**config.mk**
```make
export PLATFORM = ihp-sg13g2
export DESIGN_NAME = fullchip_seq_ctrl
export DESIGN_NICKNAME = d
export VERILOG_FILES = /design/src/rtl/fullchip_seq_ctrl.sv
export SDC_FILE = /design/constraint.sdc
export NUM_CORES = 1
export LEC_CHECK = 0
export BUFFER_PORTS_ARGS = -buffer_cell sg13g2_buf_2
export CAP_MARGIN = 20
export CELL_PAD_IN_SITES_DETAIL_PLACEMENT = 1
export CELL_PAD_IN_SITES_GLOBAL_PLACEMENT = 2
export CORE_MARGIN = 20
export CORE_UTILIZATION = 37
export CTS_CLUSTER_SIZE = 7
export DETAILED_ROUTE_END_ITERATION = 8
export PLACE_DENSITY_LB_ADDON = 0.3
export SKIP_LAST_GASP = 1
export SLEW_MARGIN = 20
export SYNTH_ARGS = -nofsm -noshare
export SYNTH_HDL_FRONTEND = slang
export SYNTH_SLANG_ARGS = --single-unit
```
**constraint.sdc**
```tcl
create_clock -name clk -period 1.9 [get_ports clk]
set_input_delay 0.095 -clock clk [delete_from_list [all_inputs] [get_ports clk]]
set_output_delay 0.095 -clock clk [all_outputs]
set_load 0.05 [all_outputs]
```
**src/rtl/fullchip_seq_ctrl.sv**
```systemverilog
// Instruction sequencer for the single-core attention datapath.
// Collects Q then K vectors from the host, then drives one full pass:
// Q/K memory writes, K load into the array, execute, ofifo -> pmem move
// and per-row SFP normalisation with write-back. inst and mem_in are
// registered: the decision made in a cycle appears after the next edge.
module fullchip_seq_ctrl #(
  parameter int bw          = 8,
  parameter int pr          = 8,
  parameter int col         = 8,
  parameter int total_cycle = 8,
  parameter int k_gap       = 2,
  parameter int exec_wait   = 10
) (
  input  logic             clk,
  input  logic             reset,
  input  logic             start,
  input  logic             in_valid,
  input  logic [pr*bw-1:0] in_data,
  output logic             in_ready,
  output logic [pr*bw-1:0] mem_in,
  output logic [18:0]      inst,
  output logic             busy,
  output logic             done,
  output logic [3:0]       phase
);

  // inst bit positions
  localparam int I_SFP_DIV  = 18;
  localparam int I_SFP_ACC  = 17;
  localparam int I_OFIFO_RD = 16;
  localparam int I_EXECUTE  = 7;
  localparam int I_LOAD     = 6;
  localparam int I_QMEM_RD  = 5;
  localparam int I_QMEM_WR  = 4;
  localparam int I_KMEM_RD  = 3;
  localparam int I_KMEM_WR  = 2;
  localparam int I_PMEM_RD  = 1;
  localparam int I_PMEM_WR  = 0;

  // Terminal counts for the 5-bit phase counter
  localparam logic [4:0] TC_LAST    = 5'(total_cycle - 1);
  localparam logic [4:0] COL_LAST   = 5'(col - 1);
  localparam logic [4:0] KLOAD_LAST = 5'(col + 1);
  localparam logic [4:0] GAP_LAST   = 5'(k_gap - 1);
  localparam logic [4:0] WAIT_LAST  = 5'(exec_wait - 1);

  typedef enum logic [3:0] {
    S_IDLE  = 4'd0,
    S_QWR   = 4'd1,
    S_KWR   = 4'd2,
    S_GAP   = 4'd3,
    S_KLOAD = 4'd4,
    S_WAIT1 = 4'd5,
    S_EXEC  = 4'd6,
    S_WAIT2 = 4'd7,
    S_OFIFO = 4'd8,
    S_SFP   = 4'd9,
    S_DONE  = 4'd10
  } state_t;

  state_t           state_reg, state_next;
  logic [4:0]       cnt_reg, cnt_next;    // index within the current phase (row index in SFP)
  logic [2:0]       step_reg, step_next;  // SFP sub-step 0..4 within a row
  logic [18:0]      inst_reg, inst_next;
  logic [pr*bw-1:0] mem_in_reg, mem_in_next;
  logic             handshake;

  // Stream acceptance is purely a function of state, so no path from in_valid
  assign in_ready  = (state_reg == S_QWR) || (state_reg == S_KWR);
  assign handshake = in_valid && in_ready;
  assign busy      = (state_reg != S_IDLE) && (state_reg != S_DONE);
  assign done      = (state_reg == S_DONE);
  assign phase     = state_reg;
  assign inst      = inst_reg;
  assign mem_in    = mem_in_reg;

  // State, counters and output registers; reset clears everything at once
  always_ff @(posedge clk or negedge reset) begin
    if (!reset) begin
      state_reg  <= S_IDLE;
      cnt_reg    <= '0;
      step_reg   <= '0;
      inst_reg   <= '0;
      mem_in_reg <= '0;
    end else begin
      state_reg  <= state_next;
      cnt_reg    <= cnt_next;
      step_reg   <= step_next;
      inst_reg   <= inst_next;
      mem_in_reg <= mem_in_next;
    end
  end

  // Next-state and next-instruction decode
  always_comb begin
    state_next  = state_reg;
    cnt_next    = cnt_reg;
    step_next   = step_reg;
    inst_next   = '0;
    mem_in_next = mem_in_reg;
    case (state_reg)
      S_IDLE: begin
        if (start) begin
          state_next = S_QWR;
          cnt_next   = '0;
          step_next  = '0;
        end
      end
      S_QWR: begin
        if (handshake) begin
          inst_next[I_QMEM_WR] = 1'b1;
          inst_next[15:12]     = cnt_reg[3:0];
          mem_in_next          = in_data;
          if (cnt_reg == TC_LAST) begin
            state_next = S_KWR;
            cnt_next   = '0;
          end else begin
            cnt_next = cnt_reg + 5'd1;
          end
        end
      end
      S_KWR: begin
        if (handshake) begin
          inst_next[I_KMEM_WR] = 1'b1;
          inst_next[15:12]     = cnt_reg[3:0];
          mem_in_next          = in_data;
          if (cnt_reg == COL_LAST) begin
            state_next = (k_gap == 0) ? S_KLOAD : S_GAP;
            cnt_next   = '0;
          end else begin
            cnt_next = cnt_reg + 5'd1;
          end
        end
      end
      S_GAP: begin
        if (cnt_reg == GAP_LAST) begin
          state_next = S_KLOAD;
          cnt_next   = '0;
        end else begin
          cnt_next = cnt_reg + 5'd1;
        end
      end
      S_KLOAD: begin
        // One leading and one trailing load-only cycle frame the K reads
        inst_next[I_LOAD] = 1'b1;
        if (cnt_reg != 5'd0 && cnt_reg != KLOAD_LAST) begin
          inst_next[I_KMEM_RD] = 1'b1;
          inst_next[15:12]     = 4'(cnt_reg - 5'd1);
        end
        if (cnt_reg == KLOAD_LAST) begin
          state_next = (exec_wait == 0) ? S_EXEC : S_WAIT1;
          cnt_next   = '0;
        end else begin
          cnt_next = cnt_reg + 5'd1;
        end
      end
      S_WAIT1, S_WAIT2: begin
        if (cnt_reg == WAIT_LAST) begin
          state_next = (state_reg == S_WAIT1) ? S_EXEC : S_OFIFO;
          cnt_next   = '0;
        end else begin
          cnt_next = cnt_reg + 5'd1;
        end
      end
      S_EXEC: begin
        inst_next[I_EXECUTE] = 1'b1;
        inst_next[I_QMEM_RD] = 1'b1;
        inst_next[15:12]     = cnt_reg[3:0];
        if (cnt_reg == TC_LAST) begin
          state_next = (exec_wait == 0) ? S_OFIFO : S_WAIT2;
          cnt_next   = '0;
        end else begin
          cnt_next = cnt_reg + 5'd1;
        end
      end
      S_OFIFO: begin
        inst_next[I_OFIFO_RD] = 1'b1;
        inst_next[I_PMEM_WR]  = 1'b1;
        inst_next[11:8]       = cnt_reg[3:0];
        if (cnt_reg == TC_LAST) begin
          state_next = S_SFP;
          cnt_next   = '0;
          step_next  = '0;
        end else begin
          cnt_next = cnt_reg + 5'd1;
        end
      end
      S_SFP: begin
        // Per row: read, accumulate, two divide cycles, then write back
        inst_next[11:8] = cnt_reg[3:0];
        case (step_reg)
          3'd0: inst_next[I_PMEM_RD] = 1'b1;
          3'd1: begin
            inst_next[I_PMEM_RD] = 1'b1;
            inst_next[I_SFP_ACC] = 1'b1;
          end
          3'd2, 3'd3: begin
            inst_next[I_PMEM_RD] = 1'b1;
            inst_next[I_SFP_DIV] = 1'b1;
          end
          default: begin
            inst_next[I_PMEM_WR] = 1'b1;
            inst_next[I_SFP_DIV] = 1'b1;
          end
        endcase
        if (step_reg == 3'd4) begin
          step_next = '0;
          if (cnt_reg == TC_LAST) begin
            state_next = S_DONE;
            cnt_next   = '0;
          end else begin
            cnt_next = cnt_reg + 5'd1;
          end
        end else begin
          step_next = step_reg + 3'd1;
        end
      end
      S_DONE: begin
        state_next = S_IDLE;
      end
      default: begin
        state_next = S_IDLE;
        cnt_next   = '0;
        step_next  = '0;
      end
    endcase
  end

endmodule
```
## After elaboration in Yosys (flattened, before gate mapping)

Cells that the tools add are included.

| storage, ports and cells | value |
|---|---|
| flip-flop bits (word level) | 95 |
| bits of input ports | 68 |
| output and inout port bits | 90 |
| logic and storage cells | 106 |

| operators by class | value |
|---|---|
| $add $sub $neg | 3 |
| eq/ne operators | 32 |
| muxes and demuxes | 44 |
| bitwise gates (word level) | 2 |
| reductions and logical operators | 20 |

Operators with widths:

| operator | count |
|---|---|
| two-way mux 4 bit | 16 |
| one-hot mux 4 bit (9 select lines) | 1 |
| one-hot mux 5 bit (7 select lines) | 1 |
| two-way mux 5 bit | 6 |
| != test 2 bit, second input constant | 10 |
| == test 4 x 3 -> 1 bit, second input constant | 4 |
| two-way mux 1 bit | 13 |
| == test 4 bit, second input constant | 3 |
| one-hot mux 3 bit (4 select lines) | 1 |
| one-hot mux 4 bit (3 select lines) | 1 |
| AND reduction 12 bit | 1 |
| OR reduction 2 bit | 5 |
| two-way mux 3 bit | 3 |
| == test 4 x 2 -> 1 bit, second input constant | 2 |
| OR reduction 8 bit | 1 |
| == test 3 x 2 -> 1 bit, second input constant | 2 |
| != test 2 x 1 -> 1 bit, second input constant | 3 |
| adder 5 x 1 -> 5 bit, second input constant | 1 |
| == test 5 x 1 -> 1 bit, second input constant | 1 |
| == test 5 x 3 -> 1 bit, second input constant | 1 |
| == test 5 x 4 -> 1 bit, second input constant | 1 |
| != test 5 x 4 -> 1 bit, second input constant | 1 |
| nonzero test 5 bit | 1 |
| == test 4 x 1 -> 1 bit, second input constant | 1 |
| 18 further kinds | 21 |

## Longest topological paths before layout

Gate-level depths: netlist of run 1.

| depth | value |
|---|---|
| word-level depth | 5 |
| gate-level depth with buffers | 8 |
| gate-level depth less buffers | 6 |

## Worst setup path after synthesis of run 1

Ideal clock, no wire load.

| timing path | value |
|---|---|
| kind | register to register |
| start | reg state_reg[0], in the netlist phase[0] |
| end | reg cnt_reg[1] |
| setup time | 119 ps |
| data arrival time | 1339 ps |
| required time | 1781 ps |
| slack | 442 ps |
| cell stages (with the launch flop) | 7 |
| path buffers | 1 |
| period minus slack after synthesis | 1458 ps |
| cell sequence | dfrbpq_1 buf_4 nand2b_2 nor2_1 nand2b_2 nor4_2 a21o_1 |

| between the ends | value |
|---|---|
| elaborated cells between the ends (all ways) | 22 |
| those cells by class | eq/ne (13); mux (1); bitwise (1); reduce/logical (7) |

RTL lines:

| element | RTL line | RTL |
|---|---|---|
| from (decl) | 61 | `state_t state_reg, state_next;` |
| from (signal assigned) | 86 | `state_reg <= state_next;` |
| == test 4 bit (*) | - |  |
| net done | 23 | `output logic done,` |
| branches (longest 2 deep; another with one-hot mux 5 bit (7 select lines)) | - |  |
| to (signal assigned) | 87 | `cnt_reg <= cnt_next;` |
| to (decl) | 62 | `logic [4:0] cnt_reg, cnt_next;` |

Mark *: on every way through the listed nets, which the timed path passes.
A chain may end at the register's enable or synchronous reset.

## Worst setup path in the final report of run 1

| timing path | value |
|---|---|
| start | reg state_reg[1], in the netlist phase[1] |
| end | reg cnt_reg[0] |

| between the ends | value |
|---|---|
| longest elaborated chain between the ends | 5 |
| elaborated cells between the ends (all ways) | 22 |
| those cells by class | eq/ne (13); mux (1); bitwise (1); reduce/logical (7) |

RTL lines:

| element | RTL line | RTL |
|---|---|---|
| == test 4 x 1 -> 1 bit or == test 4 x 2 -> 1 bit (tied branches) | 69, 101 |  |
| logical OR 1 bit | 69 | `assign in_ready = (state_reg == S_QWR) \|\| (state_reg == S_KWR);` |
| logical AND 1 bit | 70 | `assign handshake = in_valid && in_ready;` |
| != test 2 x 1 -> 1 bit (no line) | - |  |
| AND reduction 4 bit (no line) | - |  |

Parallel ways exist; a longest one is shown, timed or not.

==> results of run 1 <==
-- per-stage QoR --
| stage | util, % | hold slack [ns] | cells | setup slack (ns) | cell area [sq um] |
|---|---|---|---|---|---|
| 2_1_floorplan | - | 0.192 | 318 | 0.442 | 7280 |
| 3_3_place_gp | 46.4 | 0.287 | 496 | 0.543 | 8820 |
| 3_5_place_dp | 46.4 | 0.290 | 496 | 0.512 | 8820 |
| 4_1_cts | 55.7 | 0.00149 | 577 | 0.489 | 10600 |
| 5_1_grt | 55.8 | 0.0129 | 578 | 0.383 | 10600 |
| 6_report | 55.8 | 0.0129 | 578 | 0.487 | 10600 |
-- metal layers --
| metal | vias to the layer above | part of all wire, % | global-route usage, % |
|---|---|---|---|
| Metal5 | - | 0 | 0 |
| Metal4 | 0 | 0.43 | 0 |
| Metal3 | 19 | 41 | 11.9 |
| Metal2 | 1578 | 58 | 21.7 |
| Metal1 | 1714 | - | - |
-- Yosys cell counts, types with 3 or more instances --
| master | n |
|---|---|
| a21o_1 | 3 |
| a21oi_1 | 12 |
| and2_1 | 3 |
| buf_1 | 7 |
| buf_2 | 8 |
| dfrbpq_1 | 94 |
| inv_1 | 11 |
| mux2_1 | 65 |
| nand2_1 | 7 |
| nand2b_1 | 4 |
| nand2b_2 | 3 |
| nand3_1 | 5 |
| nand3b_1 | 3 |
| nand4_1 | 7 |
| nor2_1 | 21 |
| nor2b_1 | 4 |
| nor3_1 | 7 |
| o21ai_1 | 30 |
| or2_1 | 3 |
| or3_1 | 3 |
| xnor2_1 | 3 |
-- layout make-up --
class,count,area (sq um)
fillers,1153,8400
clock buffers,17,749
repair buffers,260,2770
multi-input cells,194,2420
flip-flops and latches,94,4600
inverters,11,59.9
clock inverters,2,10.9
-- power by group through the flow --
stage	registers [W]	logic (W)	clock network (W)
2_1_floorplan	0.00549	0.00159	0
3_3_place_gp	0.00424	0.00398	0
3_5_place_dp	0.00426	0.00401	0
4_1_cts	0.00424	0.00411	0.00187
5_1_grt	0.00433	0.00436	0.00195
6_report	0.00425	0.00412	0.00185
-- worst max path at each step --
stage,startpoint,to,slack [ns]
floorplan,phase[0],cnt_reg[1],0.44
global placement,phase[1],cnt_reg[2],0.54
detailed placement,phase[1],cnt_reg[4],0.51
CTS,phase[1],cnt_reg[4],0.49
global route,phase[1],cnt_reg[0],0.38
finish,phase[1],cnt_reg[0],0.49
-- worst max-delay path, cell delays in order (launching register included) --
cell	delay (ns)
dfrbpq_1	0.24
nand2b_2	0.15
nor2_2	0.07
a221oi_1	0.37
nor2b_2	0.24
nand2_2	0.10
o21ai_1	0.10
-- logic make-up after synthesis --
logic type | count (synthesis)
AOI/OAI and AO/OA | 48
xor gates and xnor gates | 4
buffers and inverters | 30
DFF | 94
muxes | 65
and+or+nand+nor | 77
==> results.sh, run 1 <==
export IMPL_drt_initial_drc_count=166
export IMPL_vdd_drop_max_mv=12.7
export IMPL_gp_congestion=0.598
export IMPL_maxCapViolCount=0
export IMPL_synth_xor_area_share_pct=0.797
export IMPL_synth_comb_area_leader="multiplexers"
export IMPL_cts_buffer_depth=2
export IMPL_core_sq_um=19000
export IMPL_nets=646
export IMPL_wl_per_cell_um=34.5
export IMPL_fanout_violations=1
export IMPL_clockPowerShare_pct=18.1
export IMPL_worstPathRequired_ns=2.06
export IMPL_routed_wl_mm=19.9
export IMPL_synth_area_mux_share_pct=16.2
export IMPL_synth_top_cell_by_area="dfrbpq_1"
export IMPL_cts_resized_gates=0
export IMPL_cts_htree_levels=4
export IMPL_cts_buffers=17
export IMPL_p_per_area_nw_per_um2=963
export IMPL_layout_commonest_cell="buf_2"
export IMPL_routed_via_density=5.73
export IMPL_gr_total_overflow=0
export IMPL_finalSetupTns_ns=0
export IMPL_synth_seq_cells=94
export IMPL_critPathKind="reg2reg"
export IMPL_ios=158
export IMPL_finalPower_w=0.0102
export IMPL_insertion_delay_ns=0.29
export IMPL_fin_crit_ns=1.41
export IMPL_die_h_um=180
export IMPL_rr_endpoint="cnt_reg[0]"
export IMPL_track_usage_pct=8.11
export IMPL_holdBufCountCts=62
export IMPL_swShare_pct=34.7
export IMPL_startpoint_type="register"
export IMPL_crit_fanout=6
export IMPL_min_to="inst[2]"
export IMPL_endpoint_kind="register"
export IMPL_synth_compound_area_share_pct=6.25
export IMPL_antennaDiodeCount=0
export IMPL_clock_sinks=94
export IMPL_r2r_start="phase[1]"
export IMPL_grt_max_degree=17
export IMPL_outcome="finished with violations"
export IMPL_drcViolationCount=0
export IMPL_slew_headroom_pct=83.4
export IMPL_drt_metal2_wl_mm=11.6
export IMPL_wl_metal3_mm=8.22
export IMPL_largest_register_ff_count=64
export IMPL_initial_utilization_pct=38.3
export IMPL_wl_metal4_um=85
export IMPL_avgSynthCellArea_sq_um=22.9
export IMPL_portBuffers=157
export IMPL_netlist_top_cells_area="dfrbpq_1 (63%), mux2_1 (16%), o21ai_1 (3.7%), nor2_1 (2.1%), a21oi_1 (1.5%)"
export IMPL_synthToLayoutAreaGrowth_pct=45.7
export IMPL_rsz0062_at_grt="no"
export IMPL_cts_tree="built"
export IMPL_tap_cells=0
export IMPL_power_frac_seq_pct=41.6
export IMPL_pwr_share_comb_pct=40.3
export IMPL_p_sw_w=0.00355
export IMPL_yosys_warnings=1
export IMPL_setup_viol=0
export IMPL_clockRootBuffer="buf_8"
export IMPL_hold_viol_final=0
export IMPL_reg2regPathDepth=6
export IMPL_synth_fp_nets=386
export IMPL_yosysSeqAreaShare_pct=63.2
export IMPL_worstHoldPathType="in2reg"
export IMPL_drive_gt1_share_pct=32.5
export IMPL_clock_fmax_mhz=708
export IMPL_syn_inst=318
export IMPL_ant_nets=0
export IMPL_finClkSkew_ns=0.00676
export IMPL_hpwl_mm=14.0
export IMPL_grt_pass1_wl_mm=29.0
export IMPL_drtPass1Iterations=4
export IMPL_synthSimpleGateAreaFrac_pct=9.97
export IMPL_synth_cell_types=32
export IMPL_synthFlopType="dfrbpq_1"
export IMPL_cp_data_arrival_time_ns=1.57
export IMPL_finalCritPeriodShare_pct=74.4
export IMPL_routed_via_count=3311
export IMPL_hp_start="in_valid"
export IMPL_die_x_um=180
export IMPL_tightest_slew_ns=0.416
export IMPL_final_max_slew_violation_count=0
export IMPL_p_int_w=0.00667
export IMPL_postCtsSetupBuffers=0
export IMPL_grt_pass1_vias=3645
export IMPL_final_cell_mix="buf_2 (161), dfrbpq_1 (94), mux2_1 (65)"
export IMPL_dieArea_sq_um=32500
export IMPL_failed_checks="fanout limit"
export IMPL_antenna_found_initial=0
export IMPL_synth_top_area_share_pct=63.2
export IMPL_rrSetupSlack_ns=0.49
export IMPL_p_leak_nw=567
export IMPL_num_rows=36
export IMPL_clkTransAtPathRegs_ns=0.03
export IMPL_syn_cell_area_sq_um=7280
export IMPL_holdPathStages=3
(Power assumes the default switching activity.)
==> run 2: changes to the inputs <==
CORE_UTILIZATION = 34   (was 37)
clock period = 1.4 ns   (was 1.9 ns; I/O delays follow)
==> results.sh, run 2 (synthesis results as in run 1) <==
export IMPL_cp_data_arrival_time_ns=1.49
export IMPL_fin_crit_ns=1.31
export IMPL_wl_per_cell_um=34.1
export IMPL_crit_cells=8
export IMPL_finClkSkew_ns=0.00325
export IMPL_critPathBufInv=2
export IMPL_tightest_slew_ns=0.241
export IMPL_endpoint_kind="register"
export IMPL_cts_tree="built"
export IMPL_fillers=1310
export IMPL_layout_commonest_cell="buf_2"
export IMPL_clkTransAtPathRegs_ns=0.03
export IMPL_rsz0062_at_grt="no"
export IMPL_clock_sinks=94
export IMPL_initial_utilization_pct=34.7
export IMPL_num_rows=38
export IMPL_antennaDiodeCount=0
export IMPL_reg2regPathDepth=8
export IMPL_routed_wl_mm=20.1
export IMPL_postCtsSetupBuffers=0
export IMPL_grt_pass1_vias=3689
export IMPL_synthToLayoutAreaGrowth_pct=47.4
export IMPL_dpl_worst_slack_ns=0.0925
export IMPL_slowest_stage="dfrbpq_1"
export IMPL_largest_register_ff_count=64
export IMPL_track_usage_pct=7.77
export IMPL_cts_htree_levels=4
export IMPL_final_cell_mix="buf_2 (161), dfrbpq_1 (94), mux2_1 (65), dlygate4sd3_1 (65), buf_1 (45)"
export IMPL_die_x_um=186
export IMPL_path_cells="buf_1 -> buf_2 -> xnor2_1 -> nand3_1 -> nand3_1 -> nand2_2 -> nor3_1 -> nand2b_1"
export IMPL_finalSetupTns_ns=0
export IMPL_routed_via_density=5.70
export IMPL_setup_viol=0
export IMPL_dieArea_sq_um=34700
export IMPL_final_cells=591
export IMPL_grt_max_degree=17
export IMPL_fanout_violations=1
export IMPL_dp_cells=507
export IMPL_die_h_um=186
export IMPL_startpoint_type="register"
export IMPL_p_per_area_nw_per_um2=1300
export IMPL_insertion_delay_ns=0.30
export IMPL_finalCritPeriodShare_pct=93.9
export IMPL_holdWs_ns=0.00800
export IMPL_crit_fanout=6
export IMPL_drive_gt1_share_pct=32.0
export IMPL_path_common_cell="nand3_1"
export IMPL_cpPeakStageDelay_ns=0.22
export IMPL_gr_total_overflow=0
export IMPL_antenna_found_initial=0
export IMPL_tap_cells=0
export IMPL_hold_viol_final=0
export IMPL_routed_via_count=3367
export IMPL_final_max_slew_violation_count=0
export IMPL_critPathKind="reg2reg"
export IMPL_utilization_pct=51.2
export IMPL_grt_pass1_wl_mm=29.1
export IMPL_ant_nets=0
export IMPL_maxCapViolCount=0
export IMPL_cts_buffer_depth=2
export IMPL_worstHoldPathType="in2async"
export IMPL_p_leak_nw=685
export IMPL_ios=158
export IMPL_drtPass1Iterations=4
export IMPL_core_sq_um=21000
export IMPL_vdd_drop_max_mv=23.7
export IMPL_setup_ws_ns=0.0860
export IMPL_drcViolationCount=0
export IMPL_cts_buffers=17
export IMPL_drt_initial_drc_count=109
export IMPL_failed_checks="fanout limit"
export IMPL_gp_congestion=0.485
export IMPL_clock_fmax_mhz=761
export IMPL_clockRootBuffer="buf_8"
export IMPL_outcome="finished with violations"
export IMPL_portBuffers=157
export IMPL_hpwl_mm=14.5
export IMPL_worstPathRequired_ns=1.58
export IMPL_slew_headroom_pct=90.4
export IMPL_path_delay_family="simple AND/OR/NAND/NOR gates"
export IMPL_nets=659
run 2: cell count changes in the layout (fill, tap and decap cells not counted), sizes merged:
cell,previous run,this run
dlygate4sd3,63,65
buf,214,225
run 2: worst reg2reg max path: stages, from the launching register on:
cell and delay, ns:
dfrbpq_1 0.22, buf_1 0.18, buf_2 0.16, xnor2_1 0.10, nand3_1 0.10, nand3_1 0.10, nand2_2 0.12, nor3_1 0.13
nand2b_1 0.09
run 2: metrics by stage:
stage          total power (W)  area [sq um]
2_1_floorplan          0.00962          7290
3_3_place_gp            0.0112          8910
3_5_place_dp            0.0113          8910
4_1_cts                 0.0140         10700
5_1_grt                 0.0145         10700
6_report                0.0140         10700
run 2: area by class of cell:
| type | instances | area, sq um | share of cell area, % |
|---|---|---|---|
| Clock buffer | 17 | 749 | 6.98 |
| Clock inverter | 2 | 10.9 | 0.101 |
| Inverter | 11 | 59.9 | 0.558 |
| Multi-Input combinational cell | 194 | 2420 | 22.6 |
| Sequential cell | 94 | 4600 | 42.9 |
| Timing Repair Buffer | 273 | 2890 | 26.9 |
run 2: final timing paths:
check | from | endpoint | slack, ns
worst min-delay path | reset | mem_in[35] | 0.008
max in group asynchronous | reset | step_reg[1] | 0.87
worst max-delay path | phase[2] | phase[0] | 0.09
worst min register to register | step_reg[2] | inst[1] | 0.31
min in group clk | start | step_reg[1] | 0.30
worst max register to register | phase[2] | phase[0] | 0.09
run 2: metal layers:
layer	share of wire, %	up-vias	global-route usage (%)	routed length, um
Metal5	0	-	0	0
Metal4	0.76	0	0	153
Metal3	43	24	11.7	8610
Metal2	57	1604	20.4	11400
Metal1	-	1739	-	-
run 2: what timing repair did:
item | 4_1_cts | 5_1_grt
hold buffers | 65 | 0
gates resized for setup | 0 | 1
endpoints found under the setup margin | 0 | 1
hold endpoints to repair | 66 | 0
run 2: report_power, final:
part           internal (W)  total [W]  switching, W
Combinational       0.00209    0.00569       0.00361
Clock               0.00171    0.00252      0.000806
Sequential          0.00531    0.00575      0.000449
==> run 3: changes to the inputs <==
CORE_UTILIZATION = 25   (was 34)
HOLD_SLACK_MARGIN = 0.12   (was not set)
==> results.sh, run 3 (synthesis results as in run 1) <==
export IMPL_outcome="finished with violations"
export IMPL_p_leak_nw=1140
export IMPL_crit_fanout=8
export IMPL_initial_utilization_pct=25.7
export IMPL_gr_total_overflow=0
export IMPL_num_rows=44
export IMPL_p_per_area_nw_per_um2=1290
export IMPL_routed_via_count=3397
export IMPL_nets=663
export IMPL_utilization_pct=38.1
export IMPL_largest_register_ff_count=64
export IMPL_path_cells="nor2_1 -> nand2_1 -> a21o_1 -> buf_4 -> buf_2 -> mux2_1"
export IMPL_setup_viol=0
export IMPL_grt_pass1_wl_mm=28.3
export IMPL_grt_max_degree=17
export IMPL_clkTransAtPathRegs_ns=0.03
export IMPL_hpwl_mm=14.5
export IMPL_use_metal3_pct=8.85
export IMPL_routed_via_density=5.71
export IMPL_final_max_slew_violation_count=0
export IMPL_gp_congestion=0.556
export IMPL_maxCapViolCount=0
export IMPL_hold_viol_final=0
export IMPL_path_delay_family="buffers and inverters"
export IMPL_layout_commonest_cell="buf_2"
export IMPL_dieArea_sq_um=44400
export IMPL_metal4_usage_pct=0.149
export IMPL_rrSetupSlack_ns=0.15
export IMPL_drcViolationCount=0
export IMPL_ant_nets=0
export IMPL_insertion_delay_ns=0.31
export IMPL_pwr_share_comb_pct=40.7
export IMPL_portBuffers=157
export IMPL_failed_checks="fanout limit"
export IMPL_drt_initial_drc_count=94
export IMPL_final_cells=595
export IMPL_place_area_sq_um=8950
export IMPL_cts_htree_levels=4
export IMPL_synthToLayoutAreaGrowth_pct=48.2
export IMPL_holdPathStages=5
export IMPL_routed_wl_mm=19.1
export IMPL_slowest_stage="dfrbpq_1"
export IMPL_cp_data_arrival_time_ns=1.42
export IMPL_worstHoldPathType="in2reg"
export IMPL_cts_tree="built"
export IMPL_rr_endpoint="mem_in[29]"
export IMPL_worstPathRequired_ns=1.58
export IMPL_startpoint_type="register"
export IMPL_cts_buffer_depth=2
export IMPL_clockRootBuffer="buf_8"
export IMPL_finClkSkew_ns=0.0123
export IMPL_hp_start="start"
export IMPL_critPathKind="reg2reg"
export IMPL_drtPass1Iterations=4
export IMPL_power_frac_seq_pct=41.2
export IMPL_slew_headroom_pct=89.0
export IMPL_clock_sinks=94
export IMPL_r2r_start="phase[3]"
export IMPL_stdcell_area_sq_um=10800
export IMPL_postCtsSetupBuffers=0
export IMPL_grt_pass1_vias=3720
export IMPL_die_x_um=211
export IMPL_antennaDiodeCount=0
export IMPL_drive_gt1_share_pct=32.9
export IMPL_swShare_pct=34.3
export IMPL_finalSetupTns_ns=0
export IMPL_grt_busiest_layer="Metal2"
export IMPL_clockPowerShare_pct=18.1
export IMPL_core_sq_um=28300
export IMPL_fanout_violations=1
export IMPL_clock_fmax_mhz=801
export IMPL_tightest_slew_ns=0.275
export IMPL_vdd_drop_max_mv=10.2
export IMPL_final_cell_mix="buf_2 (167), dfrbpq_1 (94), dlygate4sd3_1 (66)"
export IMPL_die_h_um=211
export IMPL_p_int_w=0.00914
export IMPL_dp_cells=510
export IMPL_track_usage_pct=5.80
export IMPL_cpPeakStageDelay_ns=0.25
export IMPL_min_to="step_reg[1]"
export IMPL_endpoint_kind="register"
export IMPL_ios=158
export IMPL_antenna_found_initial=0
export IMPL_finalCritPeriodShare_pct=89.2
export IMPL_fin_crit_ns=1.25
export IMPL_cts_buffers=17
export IMPL_wl_per_cell_um=32.0
export IMPL_critPathBufInv=2
export IMPL_p_sw_w=0.00477
export IMPL_reg2regPathDepth=6
export IMPL_rsz0062_at_grt="no"
export IMPL_gr_usage_metal2_pct=14.9
export IMPL_tap_cells=0
==> run 3: repair_timing <==
action | 4_1_cts | 5_1_grt
endpoints found under the hold margin | 67 | 0
setup endpoints to repair | 0 | 1
gates resized for setup | 0 | 1
hold buffers | 66 | 0
==> run 3: power groups by stage <==
stage | logic [W] | registers, W | clock network [W]
after detailed placement | 0.00557 | 0.00577 | 0
after global routing | 0.00602 | 0.00583 | 0.00266
after global placement | 0.00555 | 0.00576 | 0
final | 0.00567 | 0.00573 | 0.00251
after floorplan | 0.00217 | 0.00745 | 0
after CTS | 0.00570 | 0.00574 | 0.00257
==> run 3: worst max path at each step <==
stage | from | to | depth (start not counted)
after floorplan | phase[2] | cnt_reg[3] | 7
after global placement | phase[0] | cnt_reg[3] | 7
after detailed placement | phase[1] | mem_in[37] | 5
after CTS | phase[1] | busy | 5
after global routing | phase[0] | inst[14] | 6
final | phase[3] | mem_in[29] | 6
==> run 3: worst reg2reg max path, delay by kind of cell, from the launching register on <==
kind	cells	stage delay, ns
mux	1	0.20
buf+inv	2	0.33
simple gates	2	0.14
compound gates	1	0.21
flops	1	0.25
==> run 3: area by class of cell <==
type | instances | area [sq um]
Clock buffer | 17 | 749
Clock inverter | 2 | 10.9
Fill cell | 1894 | 17600
Inverter | 11 | 59.9
Multi-Input combinational cell | 194 | 2420
Sequential cell | 94 | 4600
Timing Repair Buffer | 277 | 2940
==> run 3: through the flow <==
stage | worst slack (ns) | power, W | hold slack (ns)
6_report | 0.151 | 0.0139 | 0.287
5_1_grt | 0.0203 | 0.0145 | 0.270
4_1_cts | 0.0652 | 0.0140 | 0.269
3_5_place_dp | 0.129 | 0.0113 | 0.264
3_3_place_gp | 0.123 | 0.0113 | 0.263
2_1_floorplan | 0.0357 | 0.00962 | 0.167
==> run 3: per-layer routing <==
layer / part of all wire (%) / wire length, um
Metal2: 56 / 10700
Metal3: 43 / 8160
Metal4: 1.1 / 219
Metal5: 0.010 / 2
